File: src/rtl/lc3_ctrl_seq.sv
// lc3_ctrl_seq -- LC-3 control sequencer.
//
// Walks the LC-3 instruction cycle (fetch, decode, execute, memory) and
// presents one packed control word to the datapath each cycle.
//
// Ports:
//   CLK, RESET   clock; asynchronous active-high reset
//   READY        memory access complete (used only when MEM_MODE == 0)
//   IR           instruction register contents
//   N, Z, P      condition codes
//   CTRL         25-bit control word (Moore decode of state + wait counter)
//   STATE        current state code
//   INSTR_DONE   one-cycle pulse in the cycle an instruction retires
//   BUS_ERR      one-cycle pulse when a memory wait times out
//   ILL_OP       one-cycle pulse when DECODE sees opcode 8 or D
//   ERR_STICKY   latched BUS_ERR | ILL_OP, cleared only by RESET
//   INSTRET      retired-instruction count, wraps modulo 2^CNT_W
//
// Memory handshake: in a wait state the sequencer holds CS (and WE for a
// store) every cycle. With MEM_MODE == 0 the access completes in the cycle
// READY is sampled high; with MEM_MODE == 1 it completes on the MEM_LAT-th
// cycle and READY is ignored. Loads from the bus (LD_MDR, LD_REG) assert
// only in the completion cycle.
module lc3_ctrl_seq #(
  parameter int MEM_MODE = 0,
  parameter int MEM_LAT  = 2,
  parameter int TIMEOUT  = 255,
  parameter int CNT_W    = 32
) (
  input  logic             CLK,
  input  logic             RESET,
  input  logic             READY,
  input  logic [15:0]      IR,
  input  logic             N,
  input  logic             Z,
  input  logic             P,
  output logic [24:0]      CTRL,
  output logic [5:0]       STATE,
  output logic             INSTR_DONE,
  output logic             BUS_ERR,
  output logic             ILL_OP,
  output logic             ERR_STICKY,
  output logic [CNT_W-1:0] INSTRET
);

  typedef enum logic [5:0] {
    S_FETCH1 = 6'd18, S_FETCH2 = 6'd33, S_FETCH3 = 6'd35, S_DECODE = 6'd32,
    S_ADD    = 6'd8,  S_AND    = 6'd5,  S_NOT    = 6'd9,  S_LEA    = 6'd14,
    S_LD     = 6'd2,  S_LDR    = 6'd6,  S_LDI1   = 6'd10, S_LDI2   = 6'd24,
    S_LDI3   = 6'd26, S_ST     = 6'd3,  S_STR    = 6'd7,  S_STI1   = 6'd11,
    S_STI2   = 6'd29, S_STI3   = 6'd31, S_MEM11  = 6'd25, S_MEM12  = 6'd27,
    S_MEM21  = 6'd23, S_MEM22  = 6'd16, S_TRAP1  = 6'd15, S_TRAP2  = 6'd28,
    S_TRAP3  = 6'd30, S_JSR    = 6'd4,  S_JSR0   = 6'd20, S_JSR1   = 6'd21,
    S_JMP    = 6'd12, S_BR2    = 6'd22
  } state_t;

  // Single-bit CTRL field positions; multi-bit fields are sliced inline.
  localparam int LD_MAR = 0,  LD_MDR = 1,  LD_IR = 2,  LD_PC = 3;
  localparam int LD_REG = 4,  LD_BEN = 5,  LD_CC = 6;
  localparam int G_MARMUX = 7, G_MDR = 8, G_ALU = 9, G_PC = 10;
  localparam int MARMUX = 11, ADDR1 = 12, CS = 19, WE = 20;

  // Wait counter must reach both the timeout limit and the last latency cycle.
  localparam int WAIT_MAX = (TIMEOUT > MEM_LAT) ? TIMEOUT : MEM_LAT;
  localparam int WCNT_W   = $clog2(WAIT_MAX + 1);
  localparam logic [WCNT_W-1:0] CNT_MAX  = WCNT_W'(WAIT_MAX);
  localparam logic [WCNT_W-1:0] LAT_LAST = WCNT_W'(MEM_LAT - 1);
  localparam logic [WCNT_W-1:0] TO_LIM   = WCNT_W'(TIMEOUT);

  state_t            state, state_nxt, wait_tgt;
  logic [WCNT_W-1:0] wait_cnt;
  logic              ben_q, ben_c;
  logic              is_wait, mem_done, timeout;
  logic              retire, bus_err, ill_op;
  logic [24:0]       c;
  logic              err_q;
  logic [CNT_W-1:0]  instret_q;
  logic              unused_sink;

  assign ben_c   = (IR[11] & N) | (IR[10] & Z) | (IR[9] & P);
  assign is_wait = state inside {S_FETCH2, S_LDI2, S_STI2, S_MEM11, S_MEM22, S_TRAP2};
  assign mem_done = (MEM_MODE == 1) ? (wait_cnt == LAT_LAST) : READY;
  // READY in the limit cycle still completes the access.
  assign timeout = (MEM_MODE == 0) && (TIMEOUT > 0) && is_wait && !READY &&
                   (wait_cnt == TO_LIM);

  // Next state and event pulses.
  always_comb begin
    state_nxt = state;
    wait_tgt  = S_FETCH1;
    retire    = 1'b0;
    bus_err   = 1'b0;
    ill_op    = 1'b0;
    case (state)
      S_FETCH1: state_nxt = S_FETCH2;
      S_FETCH2: wait_tgt  = S_FETCH3;
      S_FETCH3: state_nxt = S_DECODE;
      S_DECODE: begin
        case (IR[15:12])
          4'h0: begin
            if (ben_c) state_nxt = S_BR2;
            else begin
              state_nxt = S_FETCH1;
              retire    = 1'b1;
            end
          end
          4'h1: state_nxt = S_ADD;
          4'h2: state_nxt = S_LD;
          4'h3: state_nxt = S_ST;
          4'h4: state_nxt = S_JSR;
          4'h5: state_nxt = S_AND;
          4'h6: state_nxt = S_LDR;
          4'h7: state_nxt = S_STR;
          4'h9: state_nxt = S_NOT;
          4'hA: state_nxt = S_LDI1;
          4'hB: state_nxt = S_STI1;
          4'hC: state_nxt = S_JMP;
          4'hE: state_nxt = S_LEA;
          4'hF: state_nxt = S_TRAP1;
          default: begin  // opcodes 8 and D
            state_nxt = S_FETCH1;
            ill_op    = 1'b1;
          end
        endcase
      end
      S_ADD, S_AND, S_NOT, S_LEA, S_JMP, S_JSR0, S_JSR1, S_BR2,
      S_MEM12, S_TRAP3: begin
        state_nxt = S_FETCH1;
        retire    = 1'b1;
      end
      S_LD, S_LDR, S_LDI3: state_nxt = S_MEM11;
      S_LDI1:              state_nxt = S_LDI2;
      S_ST, S_STR, S_STI3: state_nxt = S_MEM21;
      S_STI1:              state_nxt = S_STI2;
      S_MEM21:             state_nxt = S_MEM22;
      S_TRAP1:             state_nxt = S_TRAP2;
      S_JSR:               state_nxt = IR[11] ? S_JSR1 : S_JSR0;
      S_LDI2:              wait_tgt  = S_LDI3;
      S_STI2:              wait_tgt  = S_STI3;
      S_MEM11:             wait_tgt  = S_MEM12;
      S_MEM22:             wait_tgt  = S_FETCH1;
      S_TRAP2:             wait_tgt  = S_TRAP3;
      default:             state_nxt = S_FETCH1;
    endcase
    if (is_wait) begin
      if (timeout) begin
        state_nxt = S_FETCH1;
        bus_err   = 1'b1;
      end else if (mem_done) begin
        state_nxt = wait_tgt;
        retire    = (wait_tgt == S_FETCH1);
      end
    end
  end

  // Control word decode.
  always_comb begin
    c = '0;
    case (state)
      S_FETCH1: begin c[LD_MAR] = 1'b1; c[G_PC] = 1'b1; c[LD_PC] = 1'b1; end
      S_FETCH2, S_LDI2, S_STI2, S_MEM11: begin
        c[CS] = 1'b1; c[LD_MDR] = mem_done;
      end
      S_FETCH3: begin c[LD_IR] = 1'b1; c[G_MDR] = 1'b1; end
      S_DECODE: c[LD_BEN] = 1'b1;
      S_ADD, S_AND, S_NOT: begin
        c[LD_REG] = 1'b1; c[18:17] = 2'd1; c[G_ALU] = 1'b1; c[LD_CC] = 1'b1;
        c[22:21] = (state == S_AND) ? 2'd1 : (state == S_NOT) ? 2'd2 : 2'd0;
      end
      S_LEA: begin
        c[LD_REG] = 1'b1; c[14:13] = 2'd2; c[MARMUX] = 1'b1;
        c[G_MARMUX] = 1'b1; c[LD_CC] = 1'b1;
      end
      S_LD, S_LDI1, S_ST, S_STI1: begin
        c[LD_MAR] = 1'b1; c[14:13] = 2'd2; c[MARMUX] = 1'b1; c[G_MARMUX] = 1'b1;
      end
      S_LDR, S_STR: begin
        c[LD_MAR] = 1'b1; c[18:17] = 2'd1; c[ADDR1] = 1'b1; c[14:13] = 2'd1;
        c[MARMUX] = 1'b1; c[G_MARMUX] = 1'b1;
      end
      S_LDI3, S_STI3: begin c[G_MDR] = 1'b1; c[LD_MAR] = 1'b1; end
      S_MEM12: begin c[G_MDR] = 1'b1; c[LD_REG] = 1'b1; c[LD_CC] = 1'b1; end
      S_MEM21: begin c[22:21] = 2'd3; c[G_ALU] = 1'b1; c[LD_MDR] = 1'b1; end
      S_MEM22: begin c[CS] = 1'b1; c[WE] = 1'b1; end
      S_TRAP1: begin c[G_MARMUX] = 1'b1; c[LD_MAR] = 1'b1; end
      S_TRAP2: begin
        c[CS] = 1'b1; c[24:23] = 2'd1; c[G_PC] = 1'b1;
        c[LD_MDR] = mem_done; c[LD_REG] = mem_done;
      end
      S_TRAP3: begin c[G_MDR] = 1'b1; c[16:15] = 2'd1; c[LD_PC] = 1'b1; end
      S_JSR: begin c[G_PC] = 1'b1; c[24:23] = 2'd1; c[LD_REG] = 1'b1; end
      S_JSR0, S_JMP: begin
        c[18:17] = 2'd1; c[ADDR1] = 1'b1; c[16:15] = 2'd2; c[LD_PC] = 1'b1;
      end
      S_JSR1: begin c[14:13] = 2'd3; c[16:15] = 2'd2; c[LD_PC] = 1'b1; end
      S_BR2:  begin c[14:13] = 2'd2; c[16:15] = 2'd2; c[LD_PC] = 1'b1; end
      default: c = '0;
    endcase
  end

  always_ff @(posedge CLK or posedge RESET) begin
    if (RESET) begin
      state     <= S_FETCH1;
      wait_cnt  <= '0;
      ben_q     <= 1'b0;
      err_q     <= 1'b0;
      instret_q <= '0;
    end else begin
      state <= state_nxt;
      // Only wait states hold; any transition restarts the count.
      if (state_nxt == state)
        wait_cnt <= (wait_cnt == CNT_MAX) ? wait_cnt : wait_cnt + WCNT_W'(1);
      else
        wait_cnt <= '0;
      if (c[LD_BEN]) ben_q <= ben_c;
      if (bus_err || ill_op) err_q <= 1'b1;
      if (retire) instret_q <= instret_q + CNT_W'(1);
    end
  end

  // While RESET is held the datapath sees an all-quiet control word.
  assign CTRL       = RESET ? '0 : c;
  assign STATE      = state;
  assign INSTR_DONE = retire & ~RESET;
  assign BUS_ERR    = bus_err & ~RESET;
  assign ILL_OP     = ill_op & ~RESET;
  assign ERR_STICKY = err_q;
  assign INSTRET    = instret_q;

  // BEN is held for the datapath's branch logic; offset bits of IR are not
  // needed by the sequencer.
  assign unused_sink = ^{ben_q, IR[8:0]};

endmodule
File: config.mk
export PLATFORM = ihp-sg13g2
export DESIGN_NAME = lc3_ctrl_seq
export DESIGN_NICKNAME = d
export VERILOG_FILES = /design/src/rtl/lc3_ctrl_seq.sv
export SDC_FILE = /design/constraint.sdc
export NUM_CORES = 1
export LEC_CHECK = 0
export ABC_CLOCK_PERIOD_IN_PS = 1400
export BUFFER_PORTS_ARGS = -buffer_cell sg13g2_buf_4
export CORE_MARGIN = 20
export CORE_UTILIZATION = 50
export DETAILED_ROUTE_END_ITERATION = 8
export PLACE_DENSITY = 0.83
export SYNTH_ARGS = -nofsm -noshare
export SYNTH_HDL_FRONTEND = slang
export SYNTH_SLANG_ARGS = --single-unit
File: constraint.sdc
create_clock -name CLK -period 1.4 [get_ports CLK]
set_input_delay 0.07 -clock CLK [delete_from_list [all_inputs] [get_ports CLK]]
set_output_delay 0.07 -clock CLK [all_outputs]
set_load 0.05 [all_outputs]
==> results of run 1 <==
## synth_stat cells
| cell type | n |
|---|---|
| dfrbpq_1 | 47 |
| xnor2_1 | 32 |
| nand2_1 | 28 |
| nor2_1 | 28 |
| nand3_1 | 27 |
| and2_1 | 24 |
| o21ai_1 | 23 |
| nand4_1 | 21 |
| a21oi_1 | 16 |
| buf_1 | 15 |
| buf_8 | 14 |
| inv_1 | 14 |
| nand2b_1 | 14 |
| nor2b_1 | 14 |
| nor3_1 | 11 |
| and4_1 | 10 |
| a221oi_1 | 9 |
| nor4_1 | 9 |
| xor2_1 | 9 |
| a22oi_1 | 8 |
| nor4_2 | 8 |
| or2_1 | 7 |
| buf_2 | 5 |
| buf_4 | 5 |
| and3_1 | 4 |
| nand3b_1 | 4 |
| a21o_1 | 3 |
| inv_2 | 3 |
| or2_2 | 2 |
| or3_1 | 2 |
| a21oi_2 | 1 |
| nor2_2 | 1 |
| or4_1 | 1 |
| tielo | 1 |
## per-layer routing
layer,wire [µm],share of wire (%),vias to the layer above,track usage [%]
Metal5,170,0.83,-,0
Metal3,7980,39,403,15.0
Metal2,10200,50,2094,27.3
Metal4,2210,11,28,0.433
Metal1,-,-,1987,-
## worst max path at each step
stage / startpoint / end / slack, ps / depth (start not counted)
floorplan: INSTRET[1] / INSTRET[31] / -160 / 8
global placement: STATE[4] / INSTRET[7] / -100 / 10
detailed placement: STATE[2] / INSTRET[14] / -180 / 10
CTS: STATE[3] / INSTR_DONE / -140 / 9
global route: STATE[0] / INSTRET[22] / -390 / 11
finish: STATE[0] / INSTRET[22] / -330 / 11
## state kept, by name, summed over array words and instances, names as in the netlist
name / count
wait_cnt: 8
ERR_STICKY: 1
STATE: 6
INSTRET: 32
## where the power goes
| part | internal [mW] | total (mW) | switching (mW) |
|---|---|---|---|
| clock | 0.287 | 0.602 | 0.315 |
| combinational | 2.01 | 4.56 | 2.55 |
| sequential | 2.06 | 2.16 | 0.0968 |
## logic make-up (layout without fill, tap and decap cells)
kind of cell              Yosys count  in the layout  share of synthesized area (%)
and+or+nand+nor                   215            215                           33.5
AOI/OAI and AO/OA                  60             60                           9.92
buffers and inverters              56            300                           10.4
DFF                                47             47                           36.6
xor gates and xnor gates           41             41                           9.46
other                               1              2                          0.115
## cell type report
| type | instances | area (µm²) | share of cell area (%) |
|---|---|---|---|
| Multi-Input combinational cell | 316 | 3580 | 38.4 |
| Clock inverter | 1 | 5.44 | 0.0584 |
| Inverter | 17 | 114 | 1.23 |
| Timing Repair Buffer | 267 | 3120 | 33.4 |
| Sequential cell | 47 | 2320 | 24.9 |
| Clock buffer | 15 | 174 | 1.87 |
| Tie cell | 2 | 14.5 | 0.156 |
## repair_timing
action | 4_1_cts | 5_1_grt
pin swaps | 23 | 37
setup buffers | 27 | 29
gates resized for setup | 46 | 64
setup endpoints to repair | 49 | 66
cloned | 0 | 0
hold buffers | 0 | 0
## metrics by stage
stage	power (mW)	setup slack [ps]	util (%)
after floorplan	4.58	-158	-
after global placement	5.59	-98.0	69.4
after detailed placement	5.68	-176	69.4
after CTS	6.57	-145	74.6
after global routing	7.60	-389	78.8
final	7.32	-328	78.8
==> out/summary.txt, run 1 <==
Gpl congestion = 0.552
Share of the synthesized area in the top cell type = 36.6%
Initial Utilization = 53.1%
Period utilization = 123%
Synth top area cells = dfrbpq_1, xnor2_1, buf_8, nand3_1, nand4_1
Yosys warns = 1
Max-cap violations = 0
I/O pin total = 89
Finished Cell Area = 0.00932 mm²
Row count = 28
Slew Limit Fails = 0
Fin Setup TNS = -8870 ps
Pleak = 255 nW
Inst Count DP = 606
Layout fillers = 423
DP Area = 0.00821 mm²
CP arrival = 1840 ps
Core area = 0.0118 mm²
Vias in the first global route = 3979
Crit path kind = register to register
Reg2reg path depth = 11
Final Skew = 6.74 ps
Min Hold Slack = 95.3 ps
Largest net degree at the start of global routing = 9
Most common cell after layout, fill and taps aside = buf_1
CTS Buffer Depth = 2
Worst setup SP type = register
TAP cells = 0
Syn Inst Count = 420
Worst IR Drop VDD = 0.0126 V
Hold Path Class = input port to async pin
Peak Freq = 0.579 GHz
Final min period = 1730 ps
Die width = 152 µm
Clock latency on the worst-skew pair = 240 ps
Vias per cell = 6.78
Remaining routing DRC violations = 0
Final hold viol count = 0
Die area = 0.0232 mm²
Post-Syn Area = 0.00629 mm²
Root Driver = buf_4
Post-Route WL = 20500 µm
Initial DRC Count = 614
Slowest stage delay, CP = 210 ps
Status = complete, but fails checks
N_diodes = 0
Reg2reg start = STATE[0]
Worst flop-to-flop path endpoint = INSTRET[22]
Final Non-Filler Cells = 665
Slew Limit Headroom = 89.0%
Critical path capture point type = register
Input/output buffers = 77
Unique masters post-synth = 34
First-pass GRT wire length = 27600 µm
Flip-flop and latch count after synthesis = 47
NumNets Final = 682
CP top delay family = simple AND/OR/NAND/NOR gates
Power density over the cells = 785 mW/mm²
WP data required = 1510 ps
CTS Buf Count = 9
Post-DP HPWL = 13100 µm
Drt first pass iters = 5
RSZ-0062 raised after global routing = true
Final setup fails = 52
Highest-count cells in the layout ignoring fill and taps = buf_1, buf_4, dfrbpq_1, buf_8, buf_2
Final setup margin = -328 ps
Antenna violations before repair = 0
Clk slew on worst S/H paths = 50 ps
Failing checks = negative setup slack
CTS tree = done
Total gr overflow = 0
Area delta synth->final = 48.2%
Die height = 152 µm
Worst slew pin tran = 276 ps
Post-synth top area cell = dfrbpq_1
Share of layout cells above drive strength 1 = 34.6%
Crit Path Max Fanout = 6
Seq/Total Area, Yosys = 36.6%
WL/cell = 30.9 µm
Slowest-stage cell, CP = dfrbpq_2
Gr usage total = 10.3%
Reg2reg setup slack = -330 ps
Cell Chain, Critical Path = buf_4, nand3b_1, nor4_2, nand3_1, nand4_1, buf_2, buf_2, and2_2, buf_1, nand3_1, xnor2_1
Worst path buffer plus inverter count = 4
Post-route ant nets = 0
H-tree Lvls = 3
Synth Area per Inst = 15.0 µm²
CTS sink count = 47
Vias = 4512
Max-fanout violation count = 0
No activity file was read; power rests on OpenSTA's default activity.
==> run 2, diff against run 1 <==
--- a/config.mk
+++ b/config.mk
@@ -10,7 +10,8 @@
 export CORE_MARGIN = 20
 export CORE_UTILIZATION = 50
 export DETAILED_ROUTE_END_ITERATION = 8
-export PLACE_DENSITY = 0.83
+export GPL_ROUTABILITY_DRIVEN = 0
+export PLACE_DENSITY = 0.77
 export SYNTH_ARGS = -nofsm -noshare
 export SYNTH_HDL_FRONTEND = slang
 export SYNTH_SLANG_ARGS = --single-unit
==> run 2 against run 1 <==
  * Critical endpoint is now INSTRET[4]
  * Fmax up 7.4%
  * Wire length decreased by 17%
  * Clock power is 3% lower
  * Final cell count fell by 3.2%
  * First-iteration DRC count down 38%
  * Flip-flop and latch count unchanged
  * Critical path type unchanged
  * The flow still finishes with violations (negative setup slack)
  * Power is 3.7% lower
  * Combinational power decreased by 5.3%
  * Hold slack improved by 48 ps
==> out/summary.txt, run 2 (synthesized netlist as in run 1, its figures left out) <==
WL/cell = 26.4 µm (-14%)
Worst slew pin tran = 322 ps (+46.3 ps)
Top sig layer = Metal5
Initial DRC Count = 379 (-38%)
Input/output buffers = 77 (unchanged)
Worst hold start = IR[13]
Slew Limit Headroom = 87.2% (-1.8 points)
CTS Buf Count = 9 (unchanged)
Clk slew on worst S/H paths = 50 ps (about the same)
Core area = 0.0118 mm² (unchanged)
WP data required = 1500 ps (about the same)
CTS Buffer Depth = 2 (unchanged)
Die height = 152 µm (unchanged)
Post-route ant nets = 0 (unchanged)
TAP cells = 0 (unchanged)
Area delta synth->final = 43.1%
Final min period = 1610 ps (-119 ps)
Area taken by multi-input logic gates = 0.00353 mm² (-1.4%)
Final Power = 7.05 mW (-3.7%)
Clock latency on the worst-skew pair = 230 ps (about the same)
Antenna violations before repair = 0 (unchanged)
Worst IR Drop VDD = 0.0111 V (-12%)
Share of layout cells above drive strength 1 = 32.1% (-2.4 points)
Vias in the first global route = 3869 (-2.8%)
Hold Path Class = input port to register
Pleak = 258 nW (+1.1%)
H-tree Lvls = 3 (unchanged)
First-pass GRT wire length = 25900 µm (-6.3%)
Final Skew = 7.76 ps (+1.01 ps)
Finished Cell Area = 0.00900 mm² (-3.5%)
Metal3 wire length = 6980 µm (-13%)
Post-Route WL = 17000 µm (-17%)
CP arrival = 1710 ps (-130 ps)
Gr usage total = 9.55% (-0.72 points)
Crit Path Max Fanout = 8 (+2)
Post-DP HPWL = 12700 µm (-3.0%)
Most common cell after layout, fill and taps aside = buf_1
CTS sink count = 47 (unchanged)
Final setup margin = -208 ps (+119 ps)
Critical path capture point type = register
Root Driver = buf_4
Peak Freq = 0.622 GHz (+7.4%)
Final setup fails = 43 (-17%)
Max-cap violations = 0 (unchanged)
Vias per cell = 6.09 (-10%)
Timing startpoint of the critical path = STATE[4]
Hold Buf Count CTS = 0 (unchanged)
Row count = 28 (unchanged)
Slew Limit Fails = 0 (unchanged)
Total gr overflow = 0 (unchanged)
Period utilization = 115% (-8.5 points)
Highest-count cells in the layout ignoring fill and taps = buf_1, buf_4, dfrbpq_1, xnor2_1, buf_8
I/O pin total = 89 (unchanged)
CTS tree = done
Min Hold Slack = 144 ps (+48.4 ps)
N_diodes = 0 (unchanged)
Failing checks = negative setup slack
Worst setup SP type = register
Metal2 Wirelength = 9050 µm (-11%)
RSZ-0062 raised after global routing = true
Remaining routing DRC violations = 0 (unchanged)
Status = complete, but fails checks
Drt first pass iters = 4 (-1)
Max-fanout violation count = 0 (unchanged)
Reg area = 0.00232 mm² (+0.16%)
Crit path kind = register to register
Power density over the cells = 783 mW/mm² (-0.27%)
DP Area = 0.00813 mm² (-0.99%)
Layout fillers = 498 (+18%)
Largest net degree at the start of global routing = 9 (unchanged)
Die width = 152 µm (unchanged)
Metal4 WL post-DR = 962 µm (-56%)
Final hold viol count = 0 (unchanged)
Die area = 0.0232 mm² (unchanged)
Initial Utilization = 53.1% (unchanged)
Reg2reg start = STATE[4]
NumNets Final = 662 (-2.9%)
Max FFs per register = 32 (unchanged)
Vias = 3919 (-13%)
-- run 2: final cells by class --
type,instances,area share (%)
repair buffers,247,31.6
inverters,17,1.27
clock inverters,1,0.0605
clock buffers,14,1.85
flip-flops and latches,47,25.8
multi-input cells,316,39.2
tie cells,2,0.161
-- run 2: through the flow --
stage	worst slack (ps)	instances	TNS, ps	util (%)
finish	-208	644	-5460	76.0
global route	-300	644	-8890	76.0
CTS	-129	638	-2680	74.4
detailed placement	-183	599	-4300	68.7
global placement	-123	599	-2500	68.7
floorplan	-158	421	-2350	-
-- run 2: what timing repair did --
item | CTS | global route
pin swaps | 24 | 12
gates resized for setup | 55 | 32
cloned | 0 | 0
hold endpoints to repair | 0 | 0
endpoints found under the setup margin | 47 | 57
setup buffers | 26 | 10
-- run 2: final timing paths --
check | slack (ps) | to | cells past startpoint
min in group asynchronous | 440 | wait_cnt[6] | 4
max in group asynchronous | 600 | INSTRET[13] | 5
min reg2reg | 290 | INSTRET[31] | 1
min | 140 | ERR_STICKY | 3
max | -210 | INSTRET[4] | 12
max reg2reg | -210 | INSTRET[4] | 12
-- run 2: critical path: stages, from the launching register on --
cell	delay [ps]
dfrbpq_2	220
buf_4	100
buf_8	80
nor2_1	80
o21ai_1	110
or2_1	130
nand4_1	50
buf_2	120
buf_2	90
and2_2	130
buf_8	100
nand4_1	150
xnor2_1	130
-- run 2: report_power, final --
part           switching [mW]  internal (mW)  total, mW
sequential             0.0858           2.06       2.15
combinational            2.37           1.95       4.32
clock                   0.305          0.279      0.584
total                    2.76           4.29       7.05
-- run 2: layer usage --
layer / global-route usage, % / vias up
Metal1: - / 1940
Metal2: 25.3 / 1803
Metal3: 14.1 / 172
Metal4: 0.256 / 4
Metal5: 0 / -
==> run 3, diff against run 2 <==
--- a/config.mk
+++ b/config.mk
@@ -12,6 +12,7 @@
 export DETAILED_ROUTE_END_ITERATION = 8
 export GPL_ROUTABILITY_DRIVEN = 0
 export PLACE_DENSITY = 0.77
+export SKIP_LAST_GASP = 1
 export SYNTH_ARGS = -nofsm -noshare
 export SYNTH_HDL_FRONTEND = slang
 export SYNTH_SLANG_ARGS = --single-unit
==> run 3 against run 2 <==
  * Sequential share of layout area grew 0.23 points
  * Die area unchanged
  * Critical endpoint is now INSTRET[29]
  * Critical path type unchanged
  * Flip-flop and latch count unchanged
  * Sequential power about the same
  * Final cell count is 0.62% lower
  * Utilization decreased by 0.66 points
  * Clock skew increased by 0.91 ps
  * Critical path depth unchanged
  * Highest routed layer unchanged
  * Combinational power is 3% lower
  * The run still ends with negative setup slack unresolved
  * Power down 1.7%
  * Register-to-register slack about the same
  * Count of clock-buffer cells in the layout stayed put
==> out/summary.txt, run 3 (synthesized netlist as in run 1, its figures left out) <==
Die width = 152 µm (unchanged)
RSZ-0062 raised after global routing = true
Worst path buffer plus inverter count = 6 (+1)
Largest net degree at the start of global routing = 9 (unchanged)
Final hold viol count = 0 (unchanged)
N_diodes = 0 (unchanged)
CTS Buf Count = 9 (unchanged)
Hold Path Class = input port to register
Die area = 0.0232 mm² (unchanged)
Slew Limit Fails = 0 (unchanged)
Gr usage total = 9.46% (-0.089 points)
Vias per cell = 6.05 (-0.58%)
Total gr overflow = 0 (unchanged)
TAP cells = 0 (unchanged)
Metal3 wire length = 6850 µm (-1.7%)
Crit path kind = register to register
Critical path capture point type = register
Clk slew on worst S/H paths = 50 ps (about the same)
Slowest stage delay, CP = 220 ps (about the same)
Fin Setup TNS = -5410 ps (+50.6 ps)
Remaining routing DRC violations = 0 (unchanged)
Worst slew pin tran = 324 ps (+2.23 ps)
Post-route ant nets = 0 (unchanged)
Slew Limit Headroom = 87.1% (-0.089 points)
Post-Route WL = 16600 µm (-2.4%)
Root Driver = buf_4
Highest-count cells in the layout ignoring fill and taps = buf_1, buf_4, dfrbpq_1, xnor2_1, nand3_1
Power density over the cells = 776 mW/mm² (-0.86%)
CTS tree = done
Peak Freq = 0.627 GHz (+0.82%)
NumNets Final = 658 (-0.60%)
Status = complete, but fails checks
Worst setup SP type = register
Core area = 0.0118 mm² (unchanged)
Failing checks = negative setup slack
Initial Utilization = 53.1% (unchanged)
Cell Chain, Critical Path = buf_8, buf_1, nand2b_1, nor2b_1, a221oi_1, nand4_1, buf_2, buf_2, buf_1, and4_1, buf_1, xor2_1
Final setup margin = -195 ps (+13.1 ps)
First-pass GRT wire length = 25700 µm (-0.78%)
Inst Count DP = 599 (unchanged)
Vias in the first global route = 3864 (-0.13%)
Metal4 WL post-DR = 863 µm (-10%)
WP data required = 1500 ps (about the same)
H-tree Lvls = 3 (unchanged)
Max FFs per register = 32 (unchanged)
Final min period = 1600 ps (-13.1 ps)
Crit-path most repeated cell = buf_1
Vias = 3872 (-1.2%)
I/O pin total = 89 (unchanged)
Input/output buffers = 77 (unchanged)
WL/cell = 25.9 µm (-1.8%)
Top sig layer = Metal5
CP top delay family = buffers and inverters
CP arrival = 1700 ps (about the same)
Share of layout cells above drive strength 1 = 31.9% (-0.27 points)
Final Non-Filler Cells = 640 (-0.62%)
Final Skew = 8.67 ps (+0.910 ps)
Antenna violations before repair = 0 (unchanged)
Slowest-stage cell, CP = a221oi_1
Final setup fails = 44 (+2.3%)
Most common cell after layout, fill and taps aside = buf_1
Period utilization = 114% (-0.94 points)
Max-cap violations = 0 (unchanged)
Row count = 28 (unchanged)
Clock latency on the worst-skew pair = 230 ps (about the same)
Hold Buf Count CTS = 0 (unchanged)
Metal2 Wirelength = 8850 µm (-2.2%)
Drt first pass iters = 4 (unchanged)
Crit Path Max Fanout = 8 (unchanged)
Initial DRC Count = 302 (-20%)
Worst IR Drop VDD = 0.0114 V (+3.0%)
Die height = 152 µm (unchanged)
CTS sink count = 47 (unchanged)
Pleak = 259 nW (+0.47%)
Post-DP HPWL = 12700 µm (unchanged)
CTS Buffer Depth = 2 (unchanged)
Max-fanout violation count = 0 (unchanged)
Area delta synth->final = 41.8%
## run 3: path summary, 6_finish.rpt
kind	start	slack (ps)	cells after the start	end
min	IR[13]	140	3	ERR_STICKY
min in group asynchronous	RESET	430	4	wait_cnt[6]
min reg2reg	INSTRET[31]	300	1	INSTRET[31]
max reg2reg	STATE[0]	-200	12	INSTRET[29]
max in group asynchronous	RESET	610	5	INSTRET[13]
max	STATE[0]	-200	12	INSTRET[29]
## run 3: what timing repair did
| item | CTS | global route |
|---|---|---|
| endpoints found under the setup margin | 47 | 58 |
| gates resized for setup | 53 | 26 |
| pin swaps | 24 | 6 |
| setup buffers | 26 | 4 |
## run 3: power breakdown
part / internal (mW) / total [mW] / switching (mW)
combinational: 1.88 / 4.20 / 2.32
sequential: 2.06 / 2.14 / 0.0850
clock: 0.279 / 0.585 / 0.306
total: 4.21 / 6.93 / 2.71
## run 3: layout make-up
| cell class | count | area, µm² |
|---|---|---|
| multi-input combinational | 316 | 3520 |
| clock buffer | 14 | 167 |
| inverter | 17 | 114 |
| timing repair buffer | 243 | 2770 |
| fill | 512 | 2920 |
| clock inverter | 1 | 5.44 |
| sequential | 47 | 2320 |
| tie | 2 | 14.5 |
## run 3: through the flow
| step | worst slack [ps] | utilization [%] | cell area (µm²) | hold slack (ps) | total power [mW] |
|---|---|---|---|---|---|
| 5_1_grt | -314 | 75.4 | 8920 | 130 | 7.25 |
| 4_1_cts | -129 | 74.3 | 8790 | 129 | 6.69 |
| 3_5_place_dp | -183 | 68.7 | 8130 | 287 | 5.59 |
| 3_3_place_gp | -123 | 68.7 | 8130 | 272 | 5.51 |
| 6_report | -195 | 75.4 | 8920 | 139 | 6.93 |
| 2_1_floorplan | -158 | - | 6490 | 215 | 4.58 |
## run 3: routing by layer
| metal | GRT usage (%) | vias to the layer above |
|---|---|---|
| Metal5 | 0 | - |
| Metal4 | 0.118 | 4 |
| Metal3 | 14.0 | 153 |
| Metal2 | 25.1 | 1786 |
| Metal1 | - | 1929 |
## run 3: worst min-delay path: cells and delay by family
family        cells  cell delay, ps
simple gates      2             170
buf+inv           1              90
